File: src/rtl/dadder_bcd_pipe_pkg.sv
// Shared types and digit helpers for the pipelined BCD adder.
// No ports: BCD digit type, add/sub mode enum, one-digit add and nines-complement helpers.
package dadder_pkg;

  typedef logic [3:0] bcd_digit_t;

  typedef enum logic {
    DADDER_ADD = 1'b0,
    DADDER_SUB = 1'b1
  } dadder_mode_e;

  // Returns {cout, digit}. Invalid inputs wrap mod 16.
  function automatic logic [4:0] bcd_digit_add(
    input bcd_digit_t a,
    input bcd_digit_t b,
    input logic       cin
  );
    logic [4:0] s;
    s = {1'b0, a} + {1'b0, b} + {4'd0, cin};
    if (s > 5'd9) begin
      bcd_digit_add = {1'b1, s[3:0] + 4'd6};
    end else begin
      bcd_digit_add = {1'b0, s[3:0]};
    end
  endfunction

  function automatic bcd_digit_t bcd_nines(input bcd_digit_t d);
    bcd_nines = 4'd9 - d;
  endfunction

  function automatic logic bcd_bad(input bcd_digit_t d);
    bcd_bad = (d > 4'd9);
  endfunction

endpackage

File: src/rtl/dadder_bcd_pipe_if.sv
// Valid/ready bus of the BCD adder: operation in, result out.
// slave = adder side, master = producer/consumer side.
interface dadder_bcd_pipe_if #(
  parameter int NUM_DIGITS = 8
) ();

  logic                    in_valid;
  logic                    in_ready;
  logic                    in_mode;
  logic                    in_carry;
  logic [4*NUM_DIGITS-1:0] in_op_a;
  logic [4*NUM_DIGITS-1:0] in_op_b;
  logic                    out_valid;
  logic                    out_ready;
  logic [4*NUM_DIGITS-1:0] out_result;
  logic                    out_carry;
  logic                    out_error;

  modport slave (
    input  in_valid, in_mode, in_carry,
    input  in_op_a, in_op_b, out_ready,
    output in_ready, out_valid,
    output out_result, out_carry, out_error
  );

  modport master (
    output in_valid, in_mode, in_carry,
    output in_op_a, in_op_b, out_ready,
    input  in_ready, out_valid,
    input  out_result, out_carry, out_error
  );

endinterface

File: src/rtl/dadder_bcd_pipe_stage.sv
// One pipeline stage: ripples its digit slice and registers the operation forward.
// Ports: clk, reset, en (global advance), in_* from previous stage, out_* registered.
module dadder_bcd_stage
  import dadder_pkg::*;
#(
  parameter int NUM_DIGITS = 8,
  parameter int DPS        = 2,
  parameter int IDX        = 0
) (
  input  logic                    clk,
  input  logic                    reset,
  input  logic                    en,
  input  logic                    in_valid,
  input  dadder_mode_e            in_mode,
  input  logic                    in_err,
  input  logic                    in_carry,
  input  logic [4*NUM_DIGITS-1:0] in_a,
  input  logic [4*NUM_DIGITS-1:0] in_b,
  output logic                    out_valid,
  output dadder_mode_e            out_mode,
  output logic                    out_err,
  output logic                    out_carry,
  output logic [4*NUM_DIGITS-1:0] out_a,
  output logic [4*NUM_DIGITS-1:0] out_b
);

  logic [4*NUM_DIGITS-1:0] b_eff;
  logic [4*NUM_DIGITS-1:0] a_nxt;
  logic                    err_nxt;
  logic                    c_nxt;

  // Stage 0 complements B and checks digits; later stages see B' already.
  if (IDX == 0) begin : g_first
    always_comb begin
      b_eff   = in_b;
      err_nxt = in_err;
      for (int i = 0; i < NUM_DIGITS; i++) begin
        if (in_mode == DADDER_SUB) begin
          b_eff[4*i +: 4] = bcd_nines(in_b[4*i +: 4]);
        end
        err_nxt = err_nxt
                | bcd_bad(in_a[4*i +: 4])
                | bcd_bad(in_b[4*i +: 4]);
      end
    end
  end else begin : g_rest
    assign b_eff   = in_b;
    assign err_nxt = in_err;
  end

  // Low digits already resolved and high digits of A pass through untouched.
  always_comb begin
    logic [4:0] r;
    r     = '0;
    a_nxt = in_a;
    c_nxt = in_carry;
    for (int j = 0; j < DPS; j++) begin
      r = bcd_digit_add(in_a[4*(IDX*DPS+j) +: 4],
                        b_eff[4*(IDX*DPS+j) +: 4],
                        c_nxt);
      a_nxt[4*(IDX*DPS+j) +: 4] = r[3:0];
      c_nxt = r[4];
    end
  end

  always_ff @(posedge clk) begin
    if (reset) begin
      out_valid <= 1'b0;
      out_mode  <= DADDER_ADD;
      out_err   <= 1'b0;
      out_carry <= 1'b0;
      out_a     <= '0;
      out_b     <= '0;
    end else if (en) begin
      out_valid <= in_valid;
      out_mode  <= in_mode;
      out_err   <= err_nxt;
      out_carry <= c_nxt;
      out_a     <= a_nxt;
      out_b     <= b_eff;
    end
  end

endmodule

File: src/rtl/dadder_bcd_pipe.sv
// Pipelined NUM_DIGITS BCD adder/subtracter, DIGITS_PER_STAGE digits per stage.
// Ports: clk, reset (sync, active-high), bus (slave side of dadder_bcd_pipe_if).
module dadder_bcd_pipe
  import dadder_pkg::*;
#(
  parameter int NUM_DIGITS       = 8,
  parameter int DIGITS_PER_STAGE = 2
) (
  input logic               clk,
  input logic               reset,
  dadder_bcd_pipe_if.slave  bus
);

  localparam int STAGES = NUM_DIGITS / DIGITS_PER_STAGE;
  localparam int W      = 4 * NUM_DIGITS;

  if (NUM_DIGITS % DIGITS_PER_STAGE != 0) begin : g_bad_cfg
    $error("NUM_DIGITS must be a multiple of DIGITS_PER_STAGE");
  end

  logic         adv;
  logic         v_p [STAGES+1];
  dadder_mode_e m_p [STAGES+1];
  logic         e_p [STAGES+1];
  logic         c_p [STAGES+1];
  logic [W-1:0] a_p [STAGES+1];
  logic [W-1:0] b_p [STAGES+1];
  logic         unused_tail;

  // Whole pipe moves together; only a blocked result stalls it.
  assign adv          = !bus.out_valid || bus.out_ready;
  assign bus.in_ready = adv;

  assign v_p[0] = bus.in_valid;
  assign m_p[0] = dadder_mode_e'(bus.in_mode);
  assign e_p[0] = 1'b0;
  assign c_p[0] = bus.in_carry;
  assign a_p[0] = bus.in_op_a;
  assign b_p[0] = bus.in_op_b;

  for (genvar k = 0; k < STAGES; k++) begin : g_stage
    dadder_bcd_stage #(
      .NUM_DIGITS (NUM_DIGITS),
      .DPS        (DIGITS_PER_STAGE),
      .IDX        (k)
    ) u_stage (
      .clk       (clk),
      .reset     (reset),
      .en        (adv),
      .in_valid  (v_p[k]),
      .in_mode   (m_p[k]),
      .in_err    (e_p[k]),
      .in_carry  (c_p[k]),
      .in_a      (a_p[k]),
      .in_b      (b_p[k]),
      .out_valid (v_p[k+1]),
      .out_mode  (m_p[k+1]),
      .out_err   (e_p[k+1]),
      .out_carry (c_p[k+1]),
      .out_a     (a_p[k+1]),
      .out_b     (b_p[k+1])
    );
  end

  assign bus.out_valid  = v_p[STAGES];
  assign bus.out_result = a_p[STAGES];
  assign bus.out_carry  = c_p[STAGES];
  assign bus.out_error  = e_p[STAGES];

  // Mode and B' are fully consumed by the last stage.
  assign unused_tail = ^{m_p[STAGES], b_p[STAGES]};

endmodule

File: src/flat_wrapper.sv
// flat-port wrapper written by rule: the top's interface ports become plain ports
module dadder_bcd_pipe_flat import dadder_pkg::*;
#(
  parameter int NUM_DIGITS       = 8,
  parameter int DIGITS_PER_STAGE = 2
)
  (clk, reset, bus_in_valid, bus_in_mode, bus_in_carry, bus_in_op_a, bus_in_op_b, bus_out_ready, bus_in_ready, bus_out_valid, bus_out_result, bus_out_carry, bus_out_error);
  dadder_bcd_pipe_if #(.NUM_DIGITS(NUM_DIGITS)) bus_i ();
  input logic clk;
  input logic reset;
  input wire logic [$bits(bus_i.in_valid)-1:0] bus_in_valid;
  input wire logic [$bits(bus_i.in_mode)-1:0] bus_in_mode;
  input wire logic [$bits(bus_i.in_carry)-1:0] bus_in_carry;
  input wire logic [$bits(bus_i.in_op_a)-1:0] bus_in_op_a;
  input wire logic [$bits(bus_i.in_op_b)-1:0] bus_in_op_b;
  input wire logic [$bits(bus_i.out_ready)-1:0] bus_out_ready;
  output wire logic [$bits(bus_i.in_ready)-1:0] bus_in_ready;
  output wire logic [$bits(bus_i.out_valid)-1:0] bus_out_valid;
  output wire logic [$bits(bus_i.out_result)-1:0] bus_out_result;
  output wire logic [$bits(bus_i.out_carry)-1:0] bus_out_carry;
  output wire logic [$bits(bus_i.out_error)-1:0] bus_out_error;
  assign bus_i.in_valid = bus_in_valid;
  assign bus_i.in_mode = bus_in_mode;
  assign bus_i.in_carry = bus_in_carry;
  assign bus_i.in_op_a = bus_in_op_a;
  assign bus_i.in_op_b = bus_in_op_b;
  assign bus_i.out_ready = bus_out_ready;
  assign bus_in_ready = bus_i.in_ready;
  assign bus_out_valid = bus_i.out_valid;
  assign bus_out_result = bus_i.out_result;
  assign bus_out_carry = bus_i.out_carry;
  assign bus_out_error = bus_i.out_error;
  dadder_bcd_pipe #(.NUM_DIGITS(NUM_DIGITS), .DIGITS_PER_STAGE(DIGITS_PER_STAGE)) u_core (.clk(clk), .reset(reset), .bus(bus_i));
endmodule
File: config.mk
export PLATFORM = ihp-sg13g2
export DESIGN_NAME = dadder_bcd_pipe_flat
export DESIGN_NICKNAME = d
export VERILOG_FILES = /design/src/rtl/dadder_bcd_pipe_pkg.sv /design/src/rtl/dadder_bcd_pipe_if.sv /design/src/rtl/dadder_bcd_pipe_stage.sv /design/src/rtl/dadder_bcd_pipe.sv /design/src/flat_wrapper.sv
export SDC_FILE = /design/constraint.sdc
export NUM_CORES = 1
export LEC_CHECK = 0
export ABC_AREA = 0
export BUFFER_PORTS_ARGS = -buffer_cell sg13g2_buf_4
export CAP_MARGIN = 20
export CORE_ASPECT_RATIO = 2
export CORE_UTILIZATION = 55
export DETAILED_ROUTE_END_ITERATION = 12
export MAX_ROUTING_LAYER = Metal4
export PLACE_DENSITY = 0.79
export SLEW_MARGIN = 20
export SYNTH_ARGS = -nofsm -noshare
export SYNTH_HDL_FRONTEND = slang
export SYNTH_SLANG_ARGS = --single-unit
File: constraint.sdc
create_clock -name clk -period 2.17 [get_ports clk]
set_input_delay 0.434 -clock clk [delete_from_list [all_inputs] [get_ports clk]]
set_output_delay 0.434 -clock clk [all_outputs]
set_load 0.02 [all_outputs]
==> flow_summary.json, run 1 <==
{
  "outcome": "finished with violations",
  "violations": "max-fanout violations",
  "r2r-end": "u_core.g_stage[3].u_stage.out_a[31]$_SDFFE_PP0P_",
  "cts_made_buffers": 49,
  "grt_pass1_vias": 10600,
  "synth_compound_area_share_pct": 17.1,
  "min_delay_path_depth": 2,
  "multi_input_area_um2": 10200,
  "synth.distinct_cells": 32,
  "leakagePower_nw": 882,
  "first_pass_iters": 5,
  "holdCritStartpoint": "reset",
  "cp_data_required_time_ps": 2420,
  "start_util_pct": 55.7,
  "antenna_found_initial": 0,
  "antenna_cells": 0,
  "clock-sinks": 188,
  "seq_area_um2": 9210,
  "ys_seq_area_share_pct": 44.2,
  "rows": 72,
  "ctsRootBufferMaster": "buf_8",
  "nets": 1939,
  "num-fill-cells": 1915,
  "io_buffers": 105,
  "syn_inst": 1505,
  "drive_gt1_share_pct": 9.67,
  "hpwlAfterDp_mm": 31.2,
  "switchingPower_w": 0.00166,
  "yosys.area_share.simple_pct": 25.7,
  "syn2layout_area_growth_pct": 21.9,
  "utilization_pct": 67.9,
  "ir_drop_mv": 8.84,
  "crit_path_start_kind": "flop",
  "cts_tree": "done",
  "grt_max_degree": 17,
  "max-clock-path-buffers": 3,
  "finalCritPeriodShare_pct": 92.9,
  "core_um2": 37400,
  "die_w_um": 173,
  "hold_viol": 0,
  "period_needed_ps": 2010,
  "seq_power_share_pct": 54.8,
  "cellInternalPower_w": 0.00752,
  "viasPerCell": 5.78,
  "ant_nets": 0,
  "hold_path_end": "u_core.g_stage[2].u_stage.out_a[7]$_SDFFE_PP0P_",
  "vias": 10800,
  "ys_warn_count": 1,
  "synthXorXnorAreaFrac_pct": 5.16,
  "r2r_start": "u_core.g_stage[2].u_stage.out_b[25]$_SDFFE_PP0P_",
  "p_per_area_nw_per_um2": 362,
  "worstSkewPairLatency_ps": 380,
  "synth_comb_area_leader": "simple AND/OR/NAND/NOR gates",
  "synthMostInstantiatedCell": "nand2_1",
  "totalPowerFinal_w": 0.00919,
  "fmax_ghz": 0.496,
  "wl_per_cell_um": 21.0,
  "synth_top_cells_by_count": "nand2_1, a21oi_1, dfrbpq_1",
  "drc": 0,
  "crit_type": "reg2reg",
  "slew_headroom_pct": 82.6,
  "grt.total_usage_pct": 13.7,
  "boundaryPins": 106,
  "muxShareOfSynthArea_pct": 0.959,
  "cp.arrival_ps": 2270,
  "hold_class": "in2reg",
  "combinationalPowerShare_pct": 9.8,
  "syn_area_per_cell_um2": 13.8,
  "drt-total-wl_mm": 39.4,
  "ys.flop_type": "dfrbpq_1",
  "skew_ps": 7.95,
  "end_kind": "flop",
  "gp_congestion": 0.669,
  "synth.area.top_cells": "dfrbpq_1, nand2_1, a21oi_1, buf_1, o21ai_1",
  "syn-cell-area_um2": 20800,
  "die_h_um": 310,
  "final_max_slew_viol_count": 0,
  "rrSetupSlack_ps": 160,
  "setup_viol": 0,
  "clockPowerShare_pct": 35.4,
  "synth_top_area_cell": "dfrbpq_1",
  "n_tap_cell": 0,
  "cap_violations": 0,
  "grt_pass1_wl_mm": 64.5,
  "cp_max_fo": 5,
  "drv_fanout": 1,
  "reg2regPathDepth": 14,
  "ys_seq_elements": 188,
  "worst-slew-pin-transition_ps": 437,
  "clkSlewWorstSetupHoldPaths_ps": 30,
  "drt_iter0_drc": 848,
  "ctsHtreeMaxLevel": 5,
  "synth_top_area_share_pct": 44.2,
  "die_area_um2": 53500,
  "overflow": 0,
  "switching_share_pct": 18.1
}
==> worst max-delay path: stages, from the launching register on <==
cell and delay (ps):
dfrbpq_1 230, inv_1 100, nand4_1 170, buf_1 120, a21oi_1 90, o21ai_1 110
a21oi_1 90, o21ai_1 120, buf_2 130, or3_1 210, nand3_1 80, nand4_1 120
a221oi_1 140, o21ai_1 100, nor2b_1 80
==> registers in the layout, indices dropped and copies added, names as in the netlist <==
register and flops:
u_core.g_stage.u_stage.out_a 128, u_core.g_stage.u_stage.out_err 4, u_core.g_stage.u_stage.out_carry 4, u_core.g_stage.u_stage.out_valid 4
u_core.g_stage.u_stage.out_b 48
==> metrics by stage <==
step           cell area [um2]  worst slack [ps]  TNS (ps)  cells  hold slack [ps]
2_1_floorplan            22200             -72.5      -175   1692              262
3_3_place_gp             23800             -78.4      -266   1814              276
3_5_place_dp             23800              -198      -725   1814              283
4_1_cts                  25300               131         0   1867              181
5_1_grt                  25400            -0.257    -0.257   1871              170
6_report                 25400               155         0   1871              218
==> power by group through the flow <==
stage / Clock [W] / Sequential (W) / Combinational (W)
3_5_place_dp: 0 / 0.00508 / 0.000878
2_1_floorplan: 0 / 0.00503 / 0.000635
6_report: 0.00325 / 0.00504 / 0.000898
3_3_place_gp: 0 / 0.00507 / 0.000855
5_1_grt: 0.00344 / 0.00505 / 0.00100
4_1_cts: 0.00329 / 0.00504 / 0.000886
==> layer usage <==
layer | track usage [%] | wire (um) | vias to the layer above
Metal3 | 13.6 | 14900 | 349
Metal4 | 0.460 | 2220 | 0
Metal5 | - | 0 | -
Metal1 | - | - | 5707
Metal2 | 27.1 | 22300 | 4766
==> logic make-up after synthesis <==
family	after synthesis
buf+inv	193
compound gates	372
mux	11
xor+xnor	74
other cells	1
flops	188
simple gates	666
==> how the worst max path moves through the flow <==
| stage | from | to | slack [ps] | cells after the start |
|---|---|---|---|---|
| after floorplan | bus_in_mode | u_core.g_stage[0].u_stage.out_a[5]$_SDFFE_PP0P_ | -70 | 14 |
| after global placement | bus_in_mode | u_core.g_stage[0].u_stage.out_a[5]$_SDFFE_PP0P_ | -80 | 15 |
| after detailed placement | bus_in_mode | u_core.g_stage[0].u_stage.out_a[5]$_SDFFE_PP0P_ | -200 | 14 |
| after CTS | u_core.g_stage[2].u_stage.out_a[24]$_SDFFE_PP0P_ | u_core.g_stage[3].u_stage.out_a[31]$_SDFFE_PP0P_ | 130 | 13 |
| after global routing | u_core.g_stage[2].u_stage.out_b[24]$_SDFFE_PP0P_ | u_core.g_stage[3].u_stage.out_a[31]$_SDFFE_PP0P_ | -0.3 | 14 |
| final | u_core.g_stage[2].u_stage.out_b[25]$_SDFFE_PP0P_ | u_core.g_stage[3].u_stage.out_a[31]$_SDFFE_PP0P_ | 160 | 14 |
==> final cells by class <==
type | count | share of cell area, %
multi-input cells | 1123 | 40.2
flip-flops and latches | 188 | 36.3
repair buffers | 289 | 11.5
clock buffers | 49 | 5.93
tie cells | 188 | 5.38
inverters | 30 | 0.643
clock inverters | 4 | 0.0858
==> placed cells by master (no fill, tap or decap), types with 29 or more instances in the layout <==
master,instances
xnor2_1,50
o21ai_1,111
dfrbpq_1,188
nor2_1,107
buf_8,34
buf_1,165
nor3_1,51
a21oi_1,200
nand2_1,357
tiehi,188
buf_4,105
a22oi_1,29
inv_1,34
==> timing repair <==
action                                  in CTS  in global routing
setup buffers                                0                  4
hold buffers                                 0                  0
endpoints found under the setup margin       0                  7
resized for setup                            0                  4
hold endpoints to repair                     0                  0
Note: power is estimated with default switching activity, not from simulation.
==> run 2, diff against run 1 <==
Settings changed: PLACE_DENSITY 0.79 to unset, PLACE_DENSITY_LB_ADDON set to 0.1.
==> flow_summary.json, run 2 (same netlist as run 1, synthesis figures left out) <==
{
  "drt_iter0_drc": 725,
  "outcome": "finished with violations",
  "largestRegisters": "u_core.g_stage.u_stage.out_a x128, u_core.g_stage.u_stage.out_b x48",
  "crit_family": "compound AO/OA/AOI/OAI gates",
  "ir_drop_mv": 8.06,
  "min_delay_path_depth": 3,
  "cts_made_buffers": 49,
  "final_max_slew_viol_count": 0,
  "hold_path_end": "u_core.g_stage[0].u_stage.out_valid$_SDFFE_PP0P_",
  "antenna_cells": 0,
  "cp_data_required_time_ps": 2420,
  "finalCritPeriodShare_pct": 93.8,
  "instances_no_fill": 1874,
  "regMostFlops": "u_core.g_stage.u_stage.out_a",
  "n_tap_cell": 0,
  "ctsRootBufferMaster": "buf_8",
  "grt_max_degree": 17,
  "max-clock-path-buffers": 3,
  "crit_slowest_cell": "a21oi_1",
  "fmax_ghz": 0.491,
  "die_h_um": 310,
  "ant_nets": 0,
  "multi_input_area_um2": 10200,
  "grt_pass1_vias": 10600,
  "io_buffers": 105,
  "die_w_um": 173,
  "crit_top_cell": "o21ai_1",
  "first_pass_iters": 4,
  "grt_pass1_wl_mm": 65.5,
  "nets": 1942,
  "largest_reg_flops": 128,
  "rrSetupSlack_ps": 170,
  "end_kind": "flop",
  "drt-total-wl_mm": 40.1,
  "final.setup.worst_slack_ps": 134,
  "cts_tree": "done",
  "utilization_pct": 68.0,
  "r2r_start": "u_core.g_stage[2].u_stage.out_a[24]$_SDFFE_PP0P_",
  "ctsHtreeMaxLevel": 5,
  "viasPerCell": 5.76,
  "grt.total_usage_pct": 14.0,
  "crit_type": "in2reg",
  "syn2layout_area_growth_pct": 22.0,
  "clkSlewWorstSetupHoldPaths_ps": 30,
  "final_cell_mix": "nand2_1, a21oi_1, dfrbpq_1, tiehi, buf_1",
  "holdCritStartpoint": "bus_in_valid",
  "p_per_area_nw_per_um2": 362,
  "worstPathCellList": "buf_4, xnor2_1, o21ai_1, buf_1, o21ai_1, a22oi_1, buf_1, a221oi_1, a21oi_1, nand2_2, o21ai_1, buf_1, a21oi_1, o21ai_1, nand4_1",
  "crit_path_start": "bus_in_mode",
  "slew_headroom_pct": 80.2,
  "reg2regPathDepth": 13,
  "hold_class": "in2reg",
  "cp_max_fo": 5,
  "skew_ps": 8.00,
  "cap_violations": 0,
  "cts_hold_buffers": 0,
  "worst-slew-pin-transition_ps": 495,
  "crit_path_start_kind": "primary input",
  "setup-tns-final_ps": 0,
  "drv_fanout": 1,
  "core_um2": 37400,
  "drive_gt1_share_pct": 9.23,
  "cp.arrival_ps": 2280,
  "boundaryPins": 106,
  "die_area_um2": 53500,
  "pre_cts_ws_ps": -205,
  "drc": 0,
  "rows": 72,
  "placed_cells": 1813,
  "worstSkewPairLatency_ps": 380,
  "violations": "max-fanout violations",
  "slowest_delay_ps": 180,
  "clock-sinks": 188,
  "overflow": 0,
  "start_util_pct": 55.7,
  "r2r-end": "u_core.g_stage[3].u_stage.out_a[31]$_SDFFE_PP0P_",
  "vias": 10800,
  "gp_congestion": 0.678,
  "hpwlAfterDp_mm": 32.1,
  "seq_area_um2": 9210,
  "setup_viol": 0,
  "leakagePower_nw": 871,
  "hold_viol": 0,
  "period_needed_ps": 2040,
  "antenna_found_initial": 0,
  "num-fill-cells": 1955,
  "wl_per_cell_um": 21.4,
  "cp.buffers_inverters": 4,
  "final_common_cell": "nand2_1"
}
run 2: metrics by stage:
stage	cell area, um2	hold slack (ps)	power (W)
6_report	25400	233	0.00920
5_1_grt	25400	206	0.00952
4_1_cts	25300	201	0.00923
3_5_place_dp	23800	281	0.00597
3_3_place_gp	23800	279	0.00594
2_1_floorplan	22200	262	0.00566
run 2: where the power goes:
| part | internal (W) | total (W) | switching, W |
|---|---|---|---|
| clock | 0.00219 | 0.00325 | 0.00106 |
| combinational | 0.000388 | 0.000906 | 0.000518 |
| sequential | 0.00494 | 0.00504 | 0.0000965 |
run 2: worst max-delay path by stage:
stage	slack [ps]	depth (start not counted)	endpoint
floorplan	-70	14	u_core.g_stage[0].u_stage.out_a[5]$_SDFFE_PP0P_
global placement	-140	15	u_core.g_stage[0].u_stage.out_a[6]$_SDFFE_PP0P_
detailed placement	-210	15	u_core.g_stage[0].u_stage.out_a[6]$_SDFFE_PP0P_
CTS	140	12	u_core.g_stage[1].u_stage.out_a[14]$_SDFFE_PP0P_
global route	-30	13	u_core.g_stage[3].u_stage.out_a[31]$_SDFFE_PP0P_
finish	130	15	u_core.g_stage[0].u_stage.out_a[6]$_SDFFE_PP0P_
run 2: repair_timing:
item / 4_1_cts / 5_1_grt
resized for setup: 0 / 8
endpoints found under the setup margin: 0 / 7
setup buffers: 0 / 8
run 2: layer usage:
layer	GRT usage, %	vias up	part of all wire, %	wire [um]
Metal1	-	5722	-	-
Metal2	28.2	4758	58	23400
Metal3	13.8	321	37	15000
Metal4	0.161	0	4.4	1760
Metal5	-	-	0	0
run 2: cell type report:
cell class	count	share of cell area, %
Clock buffer	49	5.92
Multi-Input combinational cell	1123	40.3
Timing Repair Buffer	292	11.4
Clock inverter	4	0.0857
Tie cell	188	5.37
Sequential cell	188	36.3
Inverter	30	0.643
run 2: worst reg2reg max path: cells and delay by family (launching register included):
kind / cells / stage delay [ps]
simple gates: 5 / 610
compound gates: 7 / 870
buf+inv: 1 / 150
flops: 1 / 250
